The PDK used here is IHP SG13G2 with a modified .lib file: the timing, capacitance and power values were changed, while the .lef, .gds and wire RC files are unchanged. All results below are for the modified .lib, and differ from what the original PDK gives.

===== config.mk =====
export PLATFORM = ihp-sg13g2
export DESIGN_NAME = pll_lock_seq
export DESIGN_NICKNAME = d
export VERILOG_FILES = /design/src/rtl/pll_lock_seq_pkg.sv /design/src/rtl/pll_lock_seq_sync_bit.sv /design/src/rtl/pll_lock_seq.sv
export SDC_FILE = /design/constraint.sdc
export NUM_CORES = 1
export LEC_CHECK = 0
export CAP_MARGIN = 20
export CELL_PAD_IN_SITES_DETAIL_PLACEMENT = 0
export CELL_PAD_IN_SITES_GLOBAL_PLACEMENT = 1
export CORE_AREA = 20 20 83 86
export DETAILED_ROUTE_END_ITERATION = 10
export DIE_AREA = 0 0 103 106
export DONT_BUFFER_PORTS = 1
export LIB_FILES = /design/modified/sg13g2_stdcell_typ_1p20V_25C.lib
export PLACE_DENSITY_LB_ADDON = 0.1
export SLEW_MARGIN = 20
export SYNTH_ARGS = -nofsm -noshare
export SYNTH_HDL_FRONTEND = slang
export SYNTH_SLANG_ARGS = --single-unit

===== constraint.sdc =====
create_clock -name CLK -period 2.45 [get_ports CLK]
set_clock_uncertainty 0.2 [all_clocks]
set_input_delay 0.1225 -clock CLK [delete_from_list [all_inputs] [get_ports CLK]]
set_output_delay 0.1225 -clock CLK [all_outputs]
set_load 0.01 [all_outputs]

===== src/rtl/pll_lock_seq_pkg.sv =====
// -----------------------------------------------------------------------------
// pll_lock_seq_pkg
// Shared definitions for the PLL lock monitor / reset sequencer:
//   - state_e   : FSM state encoding (WAIT/STABLE/RUN/HOLD, 2 bits)
//   - clog2     : ceiling log2, usable in constant expressions
//   - DEF_*     : default values of the sequencer parameters
// -----------------------------------------------------------------------------
package pll_lock_seq_pkg;

  typedef enum logic [1:0] {
    ST_WAIT   = 2'd0,
    ST_STABLE = 2'd1,
    ST_RUN    = 2'd2,
    ST_HOLD   = 2'd3
  } state_e;

  localparam int DEF_SYNC_STAGES   = 2;
  localparam int DEF_STABLE_CYCLES = 1024;
  localparam int DEF_HOLD_CYCLES   = 16;

  // Smallest r with 2**r >= value; written as a bounded loop so it can be
  // evaluated at elaboration time.
  function automatic int clog2(input int value);
    int r;
    r = 0;
    for (int i = 0; i < 31; i++) begin
      if ((32'sd1 << i) < value) begin
        r = i + 1;
      end
    end
    return r;
  endfunction

endpackage


===== src/rtl/pll_lock_seq_sync_bit.sv =====
// -----------------------------------------------------------------------------
// sync_bit
// N-stage single-bit synchronizer for asynchronous status inputs.
// Ports:
//   i_clk   : destination clock
//   i_rst_n : asynchronous active-low reset, clears the whole chain to 0
//   i_d     : asynchronous input bit
//   o_q     : synchronized output (last stage of the chain)
// -----------------------------------------------------------------------------
module sync_bit #(
  parameter int N = 2
) (
  input  logic i_clk,
  input  logic i_rst_n,
  input  logic i_d,
  output logic o_q
);

  logic [N-1:0] r_chain;

  // Shift the async bit through the flop chain; stage 0 may go metastable.
  always_ff @(posedge i_clk or negedge i_rst_n) begin
    if (!i_rst_n) begin
      r_chain <= {N{1'b0}};
    end else begin
      r_chain <= {r_chain[N-2:0], i_d};
    end
  end

  assign o_q = r_chain[N-1];

endmodule


===== src/rtl/pll_lock_seq.sv =====
// -----------------------------------------------------------------------------
// pll_lock_seq
// Lock monitor and reset sequencer for the 2x PLL. Runs on the board
// reference clock so it keeps working while the PLL is unlocked. Releases
// sys_rst only after the synchronized lock flag has been high for
// STABLE_CYCLES consecutive cycles; on a lock loss in RUN it re-asserts
// sys_rst for at least HOLD_CYCLES and counts the event.
//
// Ports:
//   CLK           : board reference clock, free-running
//   RST_n         : asynchronous active-low reset
//   locked        : PLL lock flag, asynchronous to CLK
//   clr_loss_cnt  : one-cycle synchronous clear of the loss counter
//   sys_rst       : active-high reset to PLL-clocked logic (registered)
//   lock_ok       : high only in RUN (registered)
//   lock_loss_cnt : saturating count of lock losses seen in RUN
//   state         : current FSM state, for debug
//
// Build option: define PLL_LOCK_LOSS_CNT_EN to build the lock-loss counter
// and its clear. Without it lock_loss_cnt reads 0 and clr_loss_cnt is
// ignored; the sequencing itself is identical.
// -----------------------------------------------------------------------------
module pll_lock_seq
  import pll_lock_seq_pkg::*;
#(
  parameter int SYNC_STAGES   = DEF_SYNC_STAGES,
  parameter int STABLE_CYCLES = DEF_STABLE_CYCLES,
  parameter int HOLD_CYCLES   = DEF_HOLD_CYCLES,
  parameter int CNT_W         = 8
) (
  input  logic             CLK,
  input  logic             RST_n,
  input  logic             locked,
  input  logic             clr_loss_cnt,
  output logic             sys_rst,
  output logic             lock_ok,
  output logic [CNT_W-1:0] lock_loss_cnt,
  output logic [1:0]       state
);

  localparam int TMAX = (STABLE_CYCLES > HOLD_CYCLES) ? STABLE_CYCLES : HOLD_CYCLES;
  localparam int TW   = clog2(TMAX);

  localparam logic [TW-1:0] STABLE_LAST = TW'(STABLE_CYCLES - 1);
  localparam logic [TW-1:0] HOLD_LAST   = TW'(HOLD_CYCLES - 1);
  localparam logic [TW-1:0] TCNT_ONE    = TW'(1);
  localparam logic [TW-1:0] TCNT_ZERO   = TW'(0);

  logic          w_lk_s;
  state_e        r_state;
  state_e        w_next_state;
  logic [TW-1:0] r_tcnt;
  logic [TW-1:0] w_next_tcnt;
  logic          w_loss;
  logic          r_sys_rst;
  logic          r_lock_ok;

  sync_bit #(
    .N (SYNC_STAGES)
  ) u_sync_locked (
    .i_clk   (CLK),
    .i_rst_n (RST_n),
    .i_d     (locked),
    .o_q     (w_lk_s)
  );

  // Next-state, shared timer and loss-event decode.
  always_comb begin
    w_next_state = r_state;
    w_next_tcnt  = r_tcnt;
    w_loss       = 1'b0;
    case (r_state)
      ST_WAIT: begin
        w_next_tcnt = TCNT_ZERO;
        if (w_lk_s) begin
          w_next_state = ST_STABLE;
        end else begin
          w_next_state = ST_WAIT;
        end
      end
      ST_STABLE: begin
        // Any dropout restarts the full qualification window; not a loss.
        if (!w_lk_s) begin
          w_next_state = ST_WAIT;
          w_next_tcnt  = TCNT_ZERO;
        end else if (r_tcnt == STABLE_LAST) begin
          w_next_state = ST_RUN;
          w_next_tcnt  = TCNT_ZERO;
        end else begin
          w_next_tcnt  = r_tcnt + TCNT_ONE;
        end
      end
      ST_RUN: begin
        if (!w_lk_s) begin
          w_next_state = ST_HOLD;
          w_next_tcnt  = TCNT_ZERO;
          w_loss       = 1'b1;
        end else begin
          w_next_state = ST_RUN;
        end
      end
      ST_HOLD: begin
        // Lock flag deliberately ignored so the hold time is always served.
        if (r_tcnt == HOLD_LAST) begin
          w_next_state = ST_WAIT;
          w_next_tcnt  = TCNT_ZERO;
        end else begin
          w_next_tcnt  = r_tcnt + TCNT_ONE;
        end
      end
      default: begin
        w_next_state = ST_WAIT;
        w_next_tcnt  = TCNT_ZERO;
      end
    endcase
  end

  // State, timer and glitch-free outputs decoded from the next state.
  always_ff @(posedge CLK or negedge RST_n) begin
    if (!RST_n) begin
      r_state   <= ST_WAIT;
      r_tcnt    <= TCNT_ZERO;
      r_sys_rst <= 1'b1;
      r_lock_ok <= 1'b0;
    end else begin
      r_state   <= w_next_state;
      r_tcnt    <= w_next_tcnt;
      r_sys_rst <= (w_next_state != ST_RUN);
      r_lock_ok <= (w_next_state == ST_RUN);
    end
  end

  assign sys_rst = r_sys_rst;
  assign lock_ok = r_lock_ok;
  assign state   = r_state;

`ifdef PLL_LOCK_LOSS_CNT_EN
  localparam logic [CNT_W-1:0] CNT_MAX = {CNT_W{1'b1}};
  localparam logic [CNT_W-1:0] CNT_ONE = CNT_W'(1);

  logic [CNT_W-1:0] r_loss_cnt;

  // Saturating loss counter; a clear in the same cycle as a loss yields 1.
  always_ff @(posedge CLK or negedge RST_n) begin
    if (!RST_n) begin
      r_loss_cnt <= {CNT_W{1'b0}};
    end else if (clr_loss_cnt && w_loss) begin
      r_loss_cnt <= CNT_ONE;
    end else if (clr_loss_cnt) begin
      r_loss_cnt <= {CNT_W{1'b0}};
    end else if (w_loss && (r_loss_cnt != CNT_MAX)) begin
      r_loss_cnt <= r_loss_cnt + CNT_ONE;
    end else begin
      r_loss_cnt <= r_loss_cnt;
    end
  end

  assign lock_loss_cnt = r_loss_cnt;
`else
  logic w_unused_cnt;

  assign w_unused_cnt  = clr_loss_cnt ^ w_loss;
  assign lock_loss_cnt = {CNT_W{1'b0}};
`endif

endmodule


===== ihp-sg13g2_excerpts/config.mk =====
# Excerpt of ihp-sg13g2/config.mk
# A value set with ?= is a default, which the design's own settings replace.
export DONT_USE_CELLS += \
sg13g2_lgcp_1 \
sg13g2_sighold \
sg13g2_slgcp_1 \
sg13g2_dfrbp_2
export IO_PLACER_V ?= Metal2
export IO_PLACER_H ?= Metal3
export CORE_MARGIN ?= 17.5
export PLACE_DENSITY ?= 0.65
export MIN_ROUTING_LAYER    ?= Metal2
export MAX_ROUTING_LAYER    ?= Metal5

===== ihp-sg13g2_excerpts/tech.lef =====
# Excerpt of ihp-sg13g2/lef/sg13g2_tech.lef
LAYER Metal2
  TYPE ROUTING ;
  DIRECTION VERTICAL ;
  PITCH 0.48 ;
  WIDTH 0.20 ;
END Metal2
LAYER Metal3
  TYPE ROUTING ;
  DIRECTION HORIZONTAL ;
  PITCH 0.42 ;
  WIDTH 0.20 ;
END Metal3
LAYER Metal4
  TYPE ROUTING ;
  DIRECTION VERTICAL ;
  PITCH 0.48 ;
  WIDTH 0.20 ;
END Metal4
LAYER Metal5
  TYPE ROUTING ;
  DIRECTION HORIZONTAL ;
  PITCH 0.42 ;
  WIDTH 0.20 ;
END Metal5
# Excerpt of ihp-sg13g2/lef/sg13g2_stdcell.lef
SITE CoreSite
  CLASS CORE ;
  SIZE 0.48 BY 3.78 ;
END CoreSite

===== ihp-sg13g2_excerpts/setRC.tcl =====
# Excerpt of ihp-sg13g2/setRC.tcl
# kohm/um and pF/um, for estimates until the routed wires are extracted.
set_layer_rc -layer Metal2 -resistance 2.53519E-03 -capacitance 1.69121E-04
set_layer_rc -layer Metal3 -resistance 1.54329E-03 -capacitance 1.82832E-04
set_layer_rc -layer Metal4 -resistance 6.31424E-04 -capacitance 1.66454E-04
set_layer_rc -layer Metal5 -resistance 6.84051E-04 -capacitance 8.57431E-05
set_wire_rc -signal -resistance 2.07259E-03 -capacitance 1.73072E-04
set_wire_rc -clock -resistance 2.48603E-03 -capacitance 1.44812E-04

===== ihp-sg13g2_excerpts/modified/cells.lib =====
/* modified .lib: these are not the original PDK's values */
/* An excerpt, not the whole library; the values are the modified ones that the flow read. It holds,
   for a selection of cell families, the type with the most total area after synthesis of the first
   run. It also covers part of the worst setup path after synthesis of the first run. Some of that
   path's arcs have their delay table, with only the index points near the path's slews and loads.
   Further tables are examples, with their first few index points only. Everything else is left out.
   */
/* /design/modified/sg13g2_stdcell_typ_1p20V_25C.lib (modified) */
library (sg13g2_stdcell_typ_1p20V_25C) {
  delay_model : table_lookup;
  capacitive_load_unit (1,pf);
  leakage_power_unit : "1pW";
  time_unit : "1ns";
  voltage_unit : "1V";
  nom_voltage : 1.2;
  power_lut_template (POWER_7x7ds1) {
    variable_1 : input_transition_time;
    variable_2 : total_output_net_capacitance;
  }
  lu_table_template (TIMING_DELAY_7x7ds1) {
    variable_1 : input_net_transition;
    variable_2 : total_output_net_capacitance;
  }
  power_lut_template (passive_POWER_7x1ds1) {
    variable_1 : input_transition_time;
  }
  cell (sg13g2_a21oi_1) {
    area : 9.072;
    cell_leakage_power : 90.4368;
    pin (Y) {
      direction : "output";
      function : "!((A1*A2)+B1)";
      timing () {
        related_pin : "A1";
        timing_sense : negative_unate;
        timing_type : combinational;
        cell_rise (TIMING_DELAY_7x7ds1) {
          index_1 ("0.0186, 0.0966, 0.174");
          index_2 ("0.001, 0.0234");
          values ( \
            "0.0445647, 0.169768", \
            "0.0690154, 0.200604", \
            "0.0823998, 0.226529" \
          );
        }
      }
    }
    pin (A1) {
      direction : "input";
      capacitance : 0.00316462;
    }
    pin (A2) {
      direction : "input";
      capacitance : 0.00320196;
    }
    pin (B1) {
      direction : "input";
      capacitance : 0.0030222;
    }
  }
  cell (sg13g2_and4_1) {
    area : 14.5152;
    cell_leakage_power : 78.9927;
    pin (X) {
      direction : "output";
      function : "(A*B*C*D)";
      timing () {
        related_pin : "A";
        timing_sense : positive_unate;
        timing_type : combinational;
        cell_rise (TIMING_DELAY_7x7ds1) {
          index_1 ("0.0186, 0.0966, 0.174");
          index_2 ("0.001, 0.0234");
          values ( \
            "0.113783, 0.19665", \
            "0.14386, 0.227413", \
            "0.168425, 0.252895" \
          );
        }
      }
    }
    pin (A) {
      direction : "input";
      capacitance : 0.00225128;
    }
    pin (B) {
      direction : "input";
      capacitance : 0.002371;
    }
    pin (C) {
      direction : "input";
      capacitance : 0.00236663;
    }
    pin (D) {
      direction : "input";
      capacitance : 0.00237419;
    }
  }
  cell (sg13g2_buf_1) {
    area : 7.2576;
    cell_leakage_power : 75.0156;
    pin (X) {
      direction : "output";
      function : "A";
      timing () {
        related_pin : "A";
        timing_sense : positive_unate;
        timing_type : combinational;
        cell_rise (TIMING_DELAY_7x7ds1) {
          index_1 ("0.0186, 0.0966");
          index_2 ("0.001, 0.0234, 0.039");
          values ( \
            "0.0412517, 0.0957114, 0.13188", \
            "0.0688687, 0.123859, 0.160086" \
          );
        }
      }
    }
    pin (A) {
      direction : "input";
      capacitance : 0.00160701;
    }
  }
  cell (sg13g2_dfrbpq_1) {
    area : 48.9888;
    cell_leakage_power : 393.097;
    pin (Q) {
      direction : "output";
      function : "IQ";
      timing () {
        related_pin : "CLK";
        timing_sense : non_unate;
        timing_type : rising_edge;
        cell_rise (TIMING_DELAY_7x7ds1) {
          index_1 ("0.0186, 0.0966");
          index_2 ("0.001, 0.0234, 0.039");
          values ( \
            "0.153186, 0.217125, 0.259575", \
            "0.190005, 0.254508, 0.297071" \
          );
        }
      }
    }
    pin (CLK) {
      direction : "input";
      capacitance : 0.00210496;
      internal_power () {
        rise_power (passive_POWER_7x1ds1) {
          index_1 ("0.0186, 0.0966");
          values ( \
            "0.0101631, 0.00980766" \
          );
        }
      }
    }
    pin (D) {
      direction : "input";
      capacitance : 0.00107891;
    }
    pin (RESET_B) {
      direction : "input";
      capacitance : 0.00386586;
    }
    ff (IQ,IQN) {
      clear : "RESET_B'";
      clocked_on : "CLK";
      next_state : "D";
    }
  }
  cell (sg13g2_inv_1) {
    area : 5.4432;
    cell_leakage_power : 51.6626;
    pin (Y) {
      direction : "output";
      function : "!(A)";
      timing () {
        related_pin : "A";
        timing_sense : negative_unate;
        timing_type : combinational;
        cell_rise (TIMING_DELAY_7x7ds1) {
          index_1 ("0.0186, 0.0966");
          index_2 ("0.001, 0.0234");
          values ( \
            "0.0168631, 0.0696155", \
            "0.0326634, 0.104451" \
          );
        }
      }
    }
    pin (A) {
      direction : "input";
      capacitance : 0.00217926;
    }
  }
  cell (sg13g2_nand2_1) {
    area : 7.2576;
    cell_leakage_power : 48.7474;
    pin (Y) {
      direction : "output";
      function : "!(A*B)";
      internal_power () {
        related_pin : "B";
        rise_power (POWER_7x7ds1) {
          index_1 ("0.0186, 0.0966, 0.174");
          index_2 ("0.001, 0.0234, 0.039");
          values ( \
            "0.00140025, 0.00150616, 0.00148844", \
            "0.00129074, 0.00140844, 0.00141217", \
            "0.00137425, 0.00136417, 0.00139081" \
          );
        }
      }
    }
    pin (A) {
      direction : "input";
      capacitance : 0.00216445;
    }
    pin (B) {
      direction : "input";
      capacitance : 0.00223359;
    }
  }
  cell (sg13g2_nand4_1) {
    area : 10.8864;
    pin (Y) {
      direction : "output";
      function : "!(A*B*C*D)";
      timing () {
        related_pin : "C";
        timing_sense : negative_unate;
        timing_type : combinational;
        cell_fall (TIMING_DELAY_7x7ds1) {
          index_1 ("0.0186, 0.0966");
          index_2 ("0.001, 0.0234, 0.039");
          values ( \
            "0.0752302, 0.244258, 0.36064", \
            "0.099598, 0.272747, 0.389525" \
          );
        }
      }
      timing () {
        related_pin : "D";
        timing_sense : negative_unate;
        timing_type : combinational;
        cell_fall (TIMING_DELAY_7x7ds1) {
          index_1 ("0.0186, 0.0966");
          index_2 ("0.001, 0.0234, 0.039");
          values ( \
            "0.0788085, 0.247845, 0.364267", \
            "0.103354, 0.275486, 0.39225" \
          );
        }
      }
    }
    pin (A) {
      direction : "input";
      capacitance : 0.00215327;
    }
    pin (B) {
      direction : "input";
      capacitance : 0.00225775;
    }
    pin (C) {
      direction : "input";
      capacitance : 0.0022718;
    }
    pin (D) {
      direction : "input";
      capacitance : 0.00224951;
    }
  }
  cell (sg13g2_nor2_1) {
    area : 7.2576;
    cell_leakage_power : 63.0219;
    pin (Y) {
      direction : "output";
      function : "!(A+B)";
    }
    pin (A) {
      direction : "input";
      capacitance : 0.00249336;
    }
    pin (B) {
      direction : "input";
      capacitance : 0.00239363;
    }
  }
  cell (sg13g2_nor2_2) {
    area : 10.8864;
    pin (Y) {
      direction : "output";
      function : "!(A+B)";
      timing () {
        related_pin : "A";
        timing_sense : negative_unate;
        timing_type : combinational;
        cell_rise (TIMING_DELAY_7x7ds1) {
          index_1 ("0.0966, 0.174");
          index_2 ("0.001, 0.0234");
          values ( \
            "0.0420278, 0.0917217", \
            "0.0499756, 0.107689" \
          );
        }
      }
    }
    pin (A) {
      direction : "input";
      capacitance : 0.00475872;
    }
    pin (B) {
      direction : "input";
      capacitance : 0.00459554;
    }
  }
  cell (sg13g2_o21ai_1) {
    area : 9.072;
    cell_leakage_power : 97.5128;
    pin (Y) {
      direction : "output";
      function : "!((A1+A2)*B1)";
      timing () {
        related_pin : "A1";
        timing_sense : negative_unate;
        timing_type : combinational;
        cell_rise (TIMING_DELAY_7x7ds1) {
          index_1 ("0.0966, 0.174");
          index_2 ("0.001, 0.0234");
          values ( \
            "0.0648368, 0.174102", \
            "0.0774411, 0.19296" \
          );
        }
      }
      internal_power () {
        related_pin : "B1";
        rise_power (POWER_7x7ds1) {
          index_1 ("0.0186, 0.0966");
          index_2 ("0.001, 0.0234");
          values ( \
            "0.00108747, 0.00141724", \
            "0.000988987, 0.00126568" \
          );
        }
      }
    }
    pin (A1) {
      direction : "input";
      capacitance : 0.00313554;
    }
    pin (A2) {
      direction : "input";
      capacitance : 0.00310676;
    }
    pin (B1) {
      direction : "input";
      capacitance : 0.00298496;
    }
  }
  cell (sg13g2_or2_1) {
    area : 9.072;
    cell_leakage_power : 64.3412;
    pin (X) {
      direction : "output";
      function : "(A+B)";
      timing () {
        related_pin : "A";
        timing_sense : positive_unate;
        timing_type : combinational;
        cell_rise (TIMING_DELAY_7x7ds1) {
          index_1 ("0.0186, 0.0966, 0.174");
          index_2 ("0.001, 0.0234");
          values ( \
            "0.0512937, 0.11133", \
            "0.0851127, 0.145625", \
            "0.106922, 0.168226" \
          );
        }
      }
    }
    pin (A) {
      direction : "input";
      capacitance : 0.00232062;
    }
    pin (B) {
      direction : "input";
      capacitance : 0.00215929;
    }
  }
  cell (sg13g2_tielo) {
    area : 7.2576;
    cell_leakage_power : 35.2873;
    pin (L_LO) {
      direction : "output";
      function : "0";
    }
  }
  cell (sg13g2_xor2_1) {
    area : 14.5152;
    cell_leakage_power : 164.487;
    pin (X) {
      direction : "output";
      function : "(A^B)";
      timing () {
        related_pin : "A";
        timing_sense : non_unate;
        timing_type : combinational;
        cell_rise (TIMING_DELAY_7x7ds1) {
          index_1 ("0.0186, 0.0966, 0.174");
          index_2 ("0.001, 0.0234");
          values ( \
            "0.0387593, 0.12584", \
            "0.0576441, 0.147686", \
            "0.069201, 0.166076" \
          );
        }
      }
    }
    pin (A) {
      direction : "input";
      capacitance : 0.00419405;
    }
    pin (B) {
      direction : "input";
      capacitance : 0.003749;
    }
  }
}

(results with the modified .lib)
* Use of the excerpt's cells after synthesis of the first run
Instances and area:
- dfrbpq_1 | number 16, area 783.8 µm²
- o21ai_1 | number 15, area 136.1 µm²
- nand2_1 | number 12, area 87.1 µm²
- xor2_1 | number 5, area 72.6 µm²
- buf_1 | number 9, area 65.3 µm²
- nand4_1 | number 5, area 54.4 µm²
- inv_1 | number 4, area 21.8 µm²
- nor2_1 | number 3, area 21.8 µm²
- a21oi_1 | number 2, area 18.1 µm²
- and4_1 | number 1, area 14.5 µm²
- nor2_2 | number 1, area 10.9 µm²
- or2_1 | number 1, area 9.1 µm²
- tielo | number 1, area 7.3 µm²
- other types (11) | number 16, area 186.8 µm²
- total | number 91, area 1489.6 µm²

* Slew, load and delay along the worst setup path after synthesis of the first run
OpenSTA, ideal clock, no wires.
Launch: kind register to register, clock arrival at the launching flip-flop 0.0000 ns
Arc by arc:
- dfrbpq_1 | timing arc CLK->Q, edges rise->rise, input transition 0.0000 ns, load capacitance 0.0170 pF, arc delay 0.1899 ns
- nand4_1 | timing arc C->Y, edges rise->fall, input transition 0.0769 ns, load capacitance 0.0104 pF, arc delay 0.1655 ns
- nor2_2 | timing arc A->Y, edges fall->rise, input transition 0.1448 ns, load capacitance 0.0061 pF, arc delay 0.0594 ns
- nand4_1 | timing arc D->Y, edges rise->fall, input transition 0.0396 ns, load capacitance 0.0092 pF, arc delay 0.1472 ns
- o21ai_1 | timing arc A1->Y, edges fall->rise, input transition 0.1348 ns, load capacitance 0.0011 pF, arc delay 0.0714 ns
At the end point: data arrival time 0.6334 ns, data required time 2.1302 ns, slack 1.4968 ns

(results with the modified .lib)
==> metrics, run 1 <==
Fill cells=247; DRT Pass-1 Iters=4; number of setup buffers added after CTS=0; CP max FO=7; CP Data Arrival Time=920 ps; Via-to-Cell Ratio=6.051; PD cells=roughly 270 nW/um^2; worst slack, placed=1355 ps; PortBufs=0; post-route ant nets=0; Tap Cells=0; synthesized cell area=approximately 1500 sq um; status=finished, final reports clean; core area=3774 sq um; crit path launch type=register; latest clock arrival within the worst-skew pair=140 ps; DRC viols=0; Overflow after GRT=0; final hold vios=0; CTS Buf Count=5; Multi-input gate area=582.4 sq um; Max-Cap Viols=0; cts repair resizes=0; Cell Chain, Critical Path=nand4_1 > nor2_2 > nand4_1 > o21ai_1; synth warn=1; CTS tree=done; Area Growth Syn to Fin=5.360%; Worst-Margin Slew=180.8 ps; max-fanout violation count=0; Clock Pin Slew Worst Setup and Hold Paths=40 ps; WL Metal4=23 microns; Setup crit end kind=register; post-synthesis sequential area ratio=0.5262; number of global-route vias before repair=589; Lkg Pwr=87.80 nW; pin count of the biggest net entering global routing=17; hpwl dp=1627 microns; DIE AREA=10920 sq um; RSZ-0062 raised after global routing=no; Max IR drop VDD=0.002013 V; H-tree levels=2; Hold Slack=88.54 ps; DRT iter0 DRCs=22; Routed WL=between 2000 and 2500 microns; share of cells above drive strength 1=0.06061; Seq. cell area=approximately 780 sq um; first-pass GRT wire length=between 3000 and 4000 microns; Layout Cells excl Fill=99; FP Rows=16; endpoints failing setup=0; Synth Instances=91; placed insts=89; Worst path max stage delay=230 ps; Netlist cell types=24; Ports=16; GPL Wtd Cong=0.4837; min-delay worst type=reg -> reg; DIE HEIGHT=approximately 110 microns; Routed Metal2 length=~1300 microns; die width=103 microns; total track usage=0.03391; fin nets=between 100 and 150; WL Metal3=1064 microns; slowest CP cell=dfrbpq_1; post-route minimum period=1108 ps; antenna violations before repair=0; Setup WS post-layout=1342 ps; total number of vias=between 500 and 600; most frequent cells in the layout=dfrbpq_1, o21ai_1, nand2_1, tielo; Root Driver=buf_2; clock sink total=16; syn avg cell area=roughly 16 sq um; DR WL/cell=23.93 microns; TNS Setup=0 ps; most frequent CP cell=nand4_1; Slew HR=0.9279; initial core utilization=0.3947; CTS max path bufs=2; Max Slew Vio Count=0; Final period util=0.4522; max frequency=0.9026 GHz; number of synthesized register bits=16; most common cell after layout, fill and taps aside=dfrbpq_1; ANT cells=0; WS Path Type=reg -> reg; Worst EP required=between 2000 and 2500 ps
## sequential cells by signal, summed over array words and instances (netlist names)
register / cells
state: 2
lock_ok: 1
r_tcnt: 10
u_sync_locked.r_chain: 2
sys_rst: 1
## per-stage QoR
stage / utilization / power [mW] / area [sq um]
global route: 0.4159 / 0.4467 / 1569
finish: 0.4159 / 0.4315 / 1569
CTS: 0.4120 / 0.4330 / 1555
detailed placement: 0.3870 / 0.3444 / 1461
floorplan: - / 0.3436 / 1540
global placement: 0.3870 / 0.3442 / 1461
## synth_stat cells (all sizes together)
master	instances	share of area
a22oi	1	0.0073
and2	1	0.0061
nor2	4	0.022
dfrbpq	16	0.53
buf	11	0.063
nand3b	1	0.0085
and4	1	0.0097
nand2b	2	0.012
nand2	12	0.058
or2	1	0.0061
nor4	1	0.0073
a21oi	2	0.012
a21o	1	0.0085
nor3	1	0.0061
xor2	5	0.049
inv	4	0.015
o21ai	15	0.091
and3	1	0.0085
nand4	5	0.037
nand3	2	0.012
xnor2	3	0.029
tielo	1	0.0049
## cells by family (layout without fill, tap and decap cells)
logic type,Yosys count,count (layout),share of synthesized area
AND/OR/NAND/NOR,32,32,0.1937
AO/OA/AOI/OAI,19,19,0.1193
flip-flops,16,16,0.5262
buffers and inverters,15,16,0.07796
XOR/XNOR,8,8,0.07796
other,1,8,0.004872
## worst paths after layout
check,cells past startpoint,start,end,slack (ps)
worst min-delay path,2,r_tcnt[3],r_tcnt[3],90
min in group asynchronous,1,RST_n,state[1],190
worst max-delay path,4,r_tcnt[0],lock_ok,1340
max in group asynchronous,3,RST_n,r_tcnt[1],1460
worst min register to register,2,r_tcnt[3],r_tcnt[3],90
worst max register to register,4,r_tcnt[0],lock_ok,1340
## power by group
part | internal [mW] | total [mW] | switching, mW
logic | 0.00523 | 0.0150 | 0.00979
registers | 0.328 | 0.332 | 0.00413
clock network | 0.0366 | 0.0846 | 0.0479
total | 0.370 | 0.432 | 0.0618
## repair_timing
item / CTS / global route
endpoints found under the hold margin: 18 / 0
endpoints found under the setup margin: 0 / 0
hold buffers: 3 / 0
## cell type report
cell class / instances / area share
Inverter: 4 / 0.01387
Timing Repair Buffer: 7 / 0.04971
Multi-Input combinational cell: 59 / 0.3711
Sequential cell: 16 / 0.4994
Clock buffer: 5 / 0.02890
Tie cell: 8 / 0.03699
## critical path, delay by kind of cell (launching register included)
kind / cells / cell delay, ps
AND/OR/NAND/NOR: 3 / 470
flip-flops: 1 / 230
AO/OA/AOI/OAI: 1 / 90
## metal layers
metal | up-vias | share of wire | track usage
Metal2 | 272 | 0.54 | 0.08920
Metal3 | 5 | 0.45 | 0.05201
Metal4 | 0 | 0.0097 | 0
Metal1 | 322 | - | -
Metal5 | - | 0 | 0
Note: power is estimated with default switching activity, not from simulation.
==> run 2: changes to the inputs <==
==> constraint.sdc (replaced) <==
create_clock -name CLK -period 1.08 [get_ports CLK]
set_clock_uncertainty 0.2 [all_clocks]
set_input_delay 0.054 -clock CLK [delete_from_list [all_inputs] [get_ports CLK]]
set_output_delay 0.054 -clock CLK [all_outputs]
set_load 0.01 [all_outputs]
(results with the modified .lib)
==> run 2 against run 1 <==
Maximum frequency grew 9.4%; via count grew 3.0%; final area grew 5.7%; combinational power grew to 2.9 times the previous value; non-clock buffer count grew 12; routed wire length grew 2.1%; core utilization grew 2.4 points; critical endpoint is now r_tcnt[7]; flip-flop and latch count is the same; largest cell class unchanged; worst hold slack lost 39 ps; count of clock-buffer cells in the layout is the same; worst setup slack lost 1300 ps.
==> metrics, run 2 (synthesized netlist as in run 1, its figures left out) <==
status=finished, final reports clean (unchanged); CTS max path bufs=2 (unchanged); hpwl dp=1753 microns (was 1627 microns); pin count of the biggest net entering global routing=17 (unchanged); Ports=16 (unchanged); number of global-route vias before repair=659 (was 589); Worst EP required=900 ps (was 2260 ps); post-route ant nets=0 (unchanged); worst-case reg-to-reg path depth=4 (unchanged); Hold Path Origin=locked (was r_tcnt[3]); crit path launch type=register (unchanged); Hold Slack=49.77 ps (was 88.54 ps); RR Startpoint=r_tcnt[3] (was r_tcnt[0]); first-pass GRT wire length=3996 microns (was 3859 microns); reg-to-reg endpoint=r_tcnt[7] (was lock_ok); share of cells above drive strength 1=0.06306 (was 0.06061); max frequency=0.9874 GHz (was 0.9026 GHz); GPL Wtd Cong=0.4795 (was 0.4837); final hold vios=0 (unchanged); DRT Pass-1 Iters=3 (was 4); CP Data Arrival Time=830 ps (was 920 ps); Lkg Pwr=85.40 nW (was 87.80 nW); Worst R2R Setup Slack=70 ps (was 1340 ps); CTS Buf Count=5 (unchanged); hold endpoint=u_sync_locked.r_chain[0] (was r_tcnt[3]); TNS Setup=0 ps (unchanged); antenna violations before repair=0 (unchanged); Clock Pin Slew Worst Setup and Hold Paths=30 ps (was 40 ps); FP Rows=16 (unchanged); placed insts=101 (was 89); DR WL/cell=21.78 microns (was 23.93 microns); WL Metal3=1125 microns (was 1064 microns); largest register by flop count=r_tcnt (unchanged); total power=0.9737 mW (was 0.4315 mW); Final period util=0.9377 (was 0.4522); WS Path Type=reg -> reg (unchanged); Via-to-Cell Ratio=5.559 (was 6.051); PortBufs=0 (unchanged); min-delay worst type=in -> reg (was reg -> reg); max-fanout violation count=0 (unchanged); PD cells=587.2 nW/um^2 (was 275.0 nW/um^2); RSZ-0062 raised after global routing=no (unchanged); Tap Cells=0 (unchanged); post-route minimum period=1013 ps (was 1108 ps); Setup crit end kind=register (unchanged); H-tree levels=2 (unchanged); Root Driver=buf_2 (unchanged); ANT cells=0 (unchanged); Overflow after GRT=0 (unchanged); most common cell after layout, fill and taps aside=dfrbpq_1 (unchanged); WL Metal4=34 microns (was 23 microns); Area Growth Syn to Fin=11.33% (was 5.360%); DIE AREA=10920 sq um (unchanged); CTS tree=done (unchanged); latest clock arrival within the worst-skew pair=130 ps (was 140 ps); total track usage=0.03487 (was 0.03391); DRC viols=0 (unchanged); Max Slew Vio Count=0 (unchanged); fin nets=117 (was 105); Routed Metal2 length=1258 microns (was 1282 microns); clock sink total=16 (unchanged); core area=3774 sq um (unchanged); Routed WL=2418 microns (was 2369 microns); hold depth=1 (was 2); initial core utilization=0.3947 (unchanged); post-route cell area=1658 sq um (was 1569 sq um); DIE HEIGHT=106 microns (unchanged); DRT iter0 DRCs=14 (was 22); placed cell area=1550 sq um (was 1461 sq um); Max IR drop VDD=0.002765 V (was 0.002013 V); endpoints failing setup=0 (unchanged); Max-Cap Viols=0 (unchanged); die width=103 microns (unchanged); CP max FO=5 (was 7); most frequent cells in the layout=dfrbpq_1, o21ai_1, buf_1, nand2_1, tielo (was dfrbpq_1, o21ai_1, nand2_1, tielo); max FFs per register=10 (unchanged); Fill cells=242 (was 247); Layout Cells excl Fill=111 (was 99); Slew HR=0.9318 (was 0.9279); Worst-Margin Slew=171.0 ps (was 180.8 ps); total number of vias=617 (was 599)
-- run 2: how the worst max path moves through the flow --
stage	cells after the start	slack, ps	to	startpoint
after global placement	5	90	state[0]	r_tcnt[3]
after CTS	4	70	lock_ok	r_tcnt[3]
final	4	70	r_tcnt[7]	r_tcnt[3]
after detailed placement	4	90	lock_ok	r_tcnt[3]
after floorplan	4	130	lock_ok	r_tcnt[0]
after global routing	4	9	r_tcnt[7]	r_tcnt[2]
-- run 2: per-layer routing --
metal | vias up | part of all wire | track usage
Metal3 | 4 | 0.47 | 0.05892
Metal5 | - | 0 | 0
Metal1 | 345 | - | -
Metal2 | 268 | 0.52 | 0.08414
Metal4 | 0 | 0.014 | 0
-- run 2: what timing repair did --
| item | 4_1_cts | 5_1_grt |
|---|---|---|
| endpoints found under the setup margin | 0 | 0 |
| hold endpoints to repair | 18 | 0 |
| hold buffers | 3 | 0 |
| setup buffers | 0 | 0 |
| gates resized for setup | 0 | 0 |
-- run 2: power breakdown --
part	internal, mW	total (mW)	switching (mW)
registers	0.744	0.748	0.00399
logic	0.0150	0.0434	0.0284
clock network	0.0829	0.182	0.0993
total	0.842	0.974	0.132
-- run 2: cell type report --
class                      count  area [sq um]  area share
timing repair buffer          19         166.9      0.1007
clock buffer                   5         45.36     0.02735
tie                            8         58.06     0.03501
multi-input combinational     59         582.4      0.3512
sequential                    16         783.8      0.4726
inverter                       4         21.77     0.01313
-- run 2: critical path, cell delays in order (launching register included) --
cell      delay (ps)
dfrbpq_1         210
and4_1           230
nand4_1          140
xor2_1            80
o21ai_1           50
-- run 2: per-stage QoR --
stage | utilization | setup slack, ps
6_report | 0.4394 | 67.29
5_1_grt | 0.4394 | 9.325
4_1_cts | 0.4356 | 73.35
3_5_place_dp | 0.4106 | 87.80
3_3_place_gp | 0.4106 | 86.68
2_1_floorplan | - | 126.9
==> run 3: changes to the inputs <==
--- a/config.mk
+++ b/config.mk
@@ -5,6 +5,7 @@
 export SDC_FILE = /design/constraint.sdc
 export NUM_CORES = 1
 export LEC_CHECK = 0
+export ABC_AREA = 1
 export CAP_MARGIN = 20
 export CELL_PAD_IN_SITES_DETAIL_PLACEMENT = 0
 export CELL_PAD_IN_SITES_GLOBAL_PLACEMENT = 1
@@ -14,6 +15,7 @@
 export DONT_BUFFER_PORTS = 1
 export LIB_FILES = /design/modified/sg13g2_stdcell_typ_1p20V_25C.lib
 export PLACE_DENSITY_LB_ADDON = 0.1
+export SETUP_SLACK_MARGIN = 0.3
 export SLEW_MARGIN = 20
 export SYNTH_ARGS = -nofsm -noshare
 export SYNTH_HDL_FRONTEND = slang
(results with the modified .lib)
==> run 3 against run 2 <==
The flow now finishes with violations (negative hold slack); cell count up 20%; worst setup slack gained 58 ps; area after synthesis down 1.8%; clock power rose by 9%; first-iteration DRC count increased to 3.9 times the previous value; final area up 14%; routed wire length is 8.6% higher; register-to-register slack improved by 60 ps; sequential power increased by 5.6%.
==> metrics, run 3 <==
status=finished with violations (was finished, final reports clean); DRC viols=0 (unchanged); Routed WL=2626 microns (was 2418 microns); xor/xnor share of the synthesized area=0.02978 (was 0.07796); CTS max path bufs=2 (unchanged); DIE HEIGHT=106 microns (unchanged); Hold Slack=-8.082 ps (was 49.77 ps); most frequent cells in the layout=buf_1, inv_1, buf_2, nor2_2, dfrbpq_1 (was dfrbpq_1, o21ai_1, buf_1, nand2_1, tielo); total power=1.087 mW (was 0.9737 mW); DR WL/cell=19.74 microns (was 21.78 microns); max frequency=1.048 GHz (was 0.9874 GHz); crit path launch type=register (unchanged); most common cell after layout, fill and taps aside=buf_1 (was dfrbpq_1); Root Driver=buf_2 (unchanged); Worst R2R Setup Slack=130 ps (was 70 ps); total track usage=0.03603 (was 0.03487); PD cells=576.6 nW/um^2 (was 587.2 nW/um^2); die width=103 microns (unchanged); first-pass GRT wire length=3988 microns (was 3996 microns); CP Data Arrival Time=780 ps (was 830 ps); hold endpoint=u_sync_locked.r_chain[1] (was u_sync_locked.r_chain[0]); number of synthesized register bits=16 (unchanged); latest clock arrival within the worst-skew pair=140 ps (was 130 ps); RR Startpoint=r_tcnt[1] (was r_tcnt[3]); max FFs per register=10 (unchanged); Clock Pin Slew Worst Setup and Hold Paths=40 ps (was 30 ps); total number of vias=661 (was 617); Overflow after GRT=0 (unchanged); share of cells above drive strength 1=0.3910 (was 0.06306); post-synth top area cell=dfrbpq_1 (unchanged); TNS Setup=0 ps (unchanged); compound-cell area share of the yosys netlist=0.05084 (was 0.1193); post-route ant nets=0 (unchanged); largest register by flop count=r_tcnt (unchanged); ANT cells=0 (unchanged); Hold Path Origin=u_sync_locked.r_chain[0] (was locked); hpwl dp=1665 microns (was 1753 microns); top-count cell post-synth=inv_1 (was dfrbpq_1); Via-to-Cell Ratio=4.970 (was 5.559); post-route minimum period=954.6 ps (was 1013 ps); CTS tree=done (unchanged); Worst-Margin Slew=157.7 ps (was 171.0 ps); final hold vios=1 (was 0); WL Metal3=1138 microns (was 1125 microns); pin count of the biggest net entering global routing=17 (unchanged); synth warn=1 (unchanged); max-fanout violation count=0 (unchanged); H-tree levels=2 (unchanged); clock sink total=16 (unchanged); CTS Buf Count=5 (unchanged); placed insts=100 (was 101); number of global-route vias before repair=659 (unchanged); DIE AREA=10920 sq um (unchanged); Netlist cell types=19 (was 24); FP Rows=16 (unchanged); Lkg Pwr=78.59 nW (was 85.40 nW); post-synthesis sequential area ratio=0.5360 (was 0.5262); DRT iter0 DRCs=54 (was 14); syn avg cell area=14.48 sq um (was 16.37 sq um); WL Metal4=36 microns (was 34 microns); Area Growth Syn to Fin=28.91% (was 11.33%); Max IR drop VDD=0.002720 V (was 0.002765 V); min-delay worst type=reg -> reg (was in -> reg); fin nets=138 (was 117); hold depth=0 (was 1); Area contributors post-synth=dfrbpq_1, nor2_1, inv_1 (was dfrbpq_1, o21ai_1, nand2_1); synthesized cell area=1462 sq um (was 1490 sq um); worst slack, placed=137.0 ps (was 87.80 ps); WS Path Type=reg -> reg (unchanged); CP max FO=2 (was 5); failing checks=negative hold slack; Simple-Gate Fraction of Synth Area=0.2680 (was 0.1937); PortBufs=0 (unchanged); Max Slew Vio Count=0 (unchanged); core area=3774 sq um (unchanged); initial core utilization=0.3875 (was 0.3947); Routed Metal2 length=1452 microns (was 1258 microns); Final period util=0.8839 (was 0.9377); antenna violations before repair=0 (unchanged); Max-Cap Viols=0 (unchanged); top_reg_cell synth=dfrbpq_1 (unchanged); Worst EP required=900 ps (about the same); Layout Cells excl Fill=133 (was 111); Setup WS post-layout=125.4 ps (was 67.29 ps); GPL Wtd Cong=0.4790 (was 0.4795); reg-to-reg endpoint=r_tcnt[3] (was r_tcnt[7]); DRT Pass-1 Iters=4 (was 3); Commonest cells post-synth=inv_1, dfrbpq_1, nor2_1 (was dfrbpq_1, o21ai_1, nand2_1); Tap Cells=0 (unchanged); post-synthesis mux area share=0 (unchanged); Setup crit end kind=register (unchanged); worst-case reg-to-reg path depth=9 (was 4); Synth Instances=101 (was 91); area share of the largest cell type after synthesis=0.5360 (was 0.5262); Slew HR=0.9371 (was 0.9318); RSZ-0062 raised after global routing=yes (was no); Ports=16 (unchanged); combinational family with the most area after synthesis=simple AND/OR/NAND/NOR gates (unchanged); endpoints failing setup=0 (unchanged)
-- run 3: cell count changes in the layout (fill, tap and decap cells not counted), moves of 6 or more --
cell / delta
dfrbpq_2: +7
nor3_2: +7
dfrbpq_1: -7
o21ai_1: -11
inv_1: +12
buf_2: +6
nor2_2: +10
nand2_1: -9
nand2_2: +7
-- run 3: power breakdown --
group / switching (mW) / internal, mW
sequential: 0.0139 / 0.776
clock: 0.106 / 0.0924
combinational: 0.0629 / 0.0359
total: 0.183 / 0.904
-- run 3: worst max-delay path: stages (launching register included) --
cell	delay [ps]
dfrbpq_2	180
nand2_2	50
buf_1	60
buf_2	60
buf_1	50
buf_1	50
buf_2	50
nor2_2	40
nand2_2	50
a21oi_2	50
-- run 3: worst max-delay path by stage --
stage / depth (start not counted) / startpoint / endpoint / slack [ps]
2_1_floorplan: 7 / r_tcnt[1] / r_tcnt[9] / 230
3_3_place_gp: 7 / r_tcnt[1] / r_tcnt[9] / 140
3_5_place_dp: 6 / r_tcnt[1] / r_tcnt[8] / 140
4_1_cts: 6 / r_tcnt[0] / r_tcnt[8] / 150
5_1_grt: 9 / r_tcnt[1] / r_tcnt[3] / 70
6_report: 9 / r_tcnt[1] / r_tcnt[3] / 130
-- run 3: cell type report --
| type | count | area [sq um] |
|---|---|---|
| clock buffer | 6 | 52.62 |
| fill | 230 | 1889 |
| inverter | 19 | 112.5 |
| multi-input combinational | 57 | 638.7 |
| sequential | 16 | 796.5 |
| tie | 8 | 58.06 |
| timing repair buffer | 27 | 226.8 |
-- run 3: through the flow --
| step | cell area, sq um | hold WS, ps | util |
|---|---|---|---|
| after floorplan | 1553 | -114.4 | - |
| after global placement | 1495 | -114.2 | 0.3962 |
| after detailed placement | 1495 | -114.2 | 0.3962 |
| after CTS | 1798 | 29.81 | 0.4764 |
| after global routing | 1885 | 4.411 | 0.4995 |
| final | 1885 | -8.082 | 0.4995 |
-- run 3: per-layer routing --
metal   track usage  up-vias  part of all wire
Metal1            -      375                 -
Metal2      0.08598      275              0.55
Metal3      0.06155       11              0.43
Metal4            0        0             0.014
Metal5            0        -                 0
-- run 3: repair_timing --
item / CTS / global route
setup endpoints to repair: 14 / 15
gates resized for setup: 16 / 17
pin swaps: 14 / 12
endpoints found under the hold margin: 18 / 0
setup buffers: 18 / 5
hold buffers: 3 / 0
-- run 3: logic make-up after synthesis --
group,count (synthesis)
AOI/OAI and AO/OA,8
xor gates and xnor gates,3
buffers and inverters,27
DFF,16
other,1
and+or+nand+nor,46
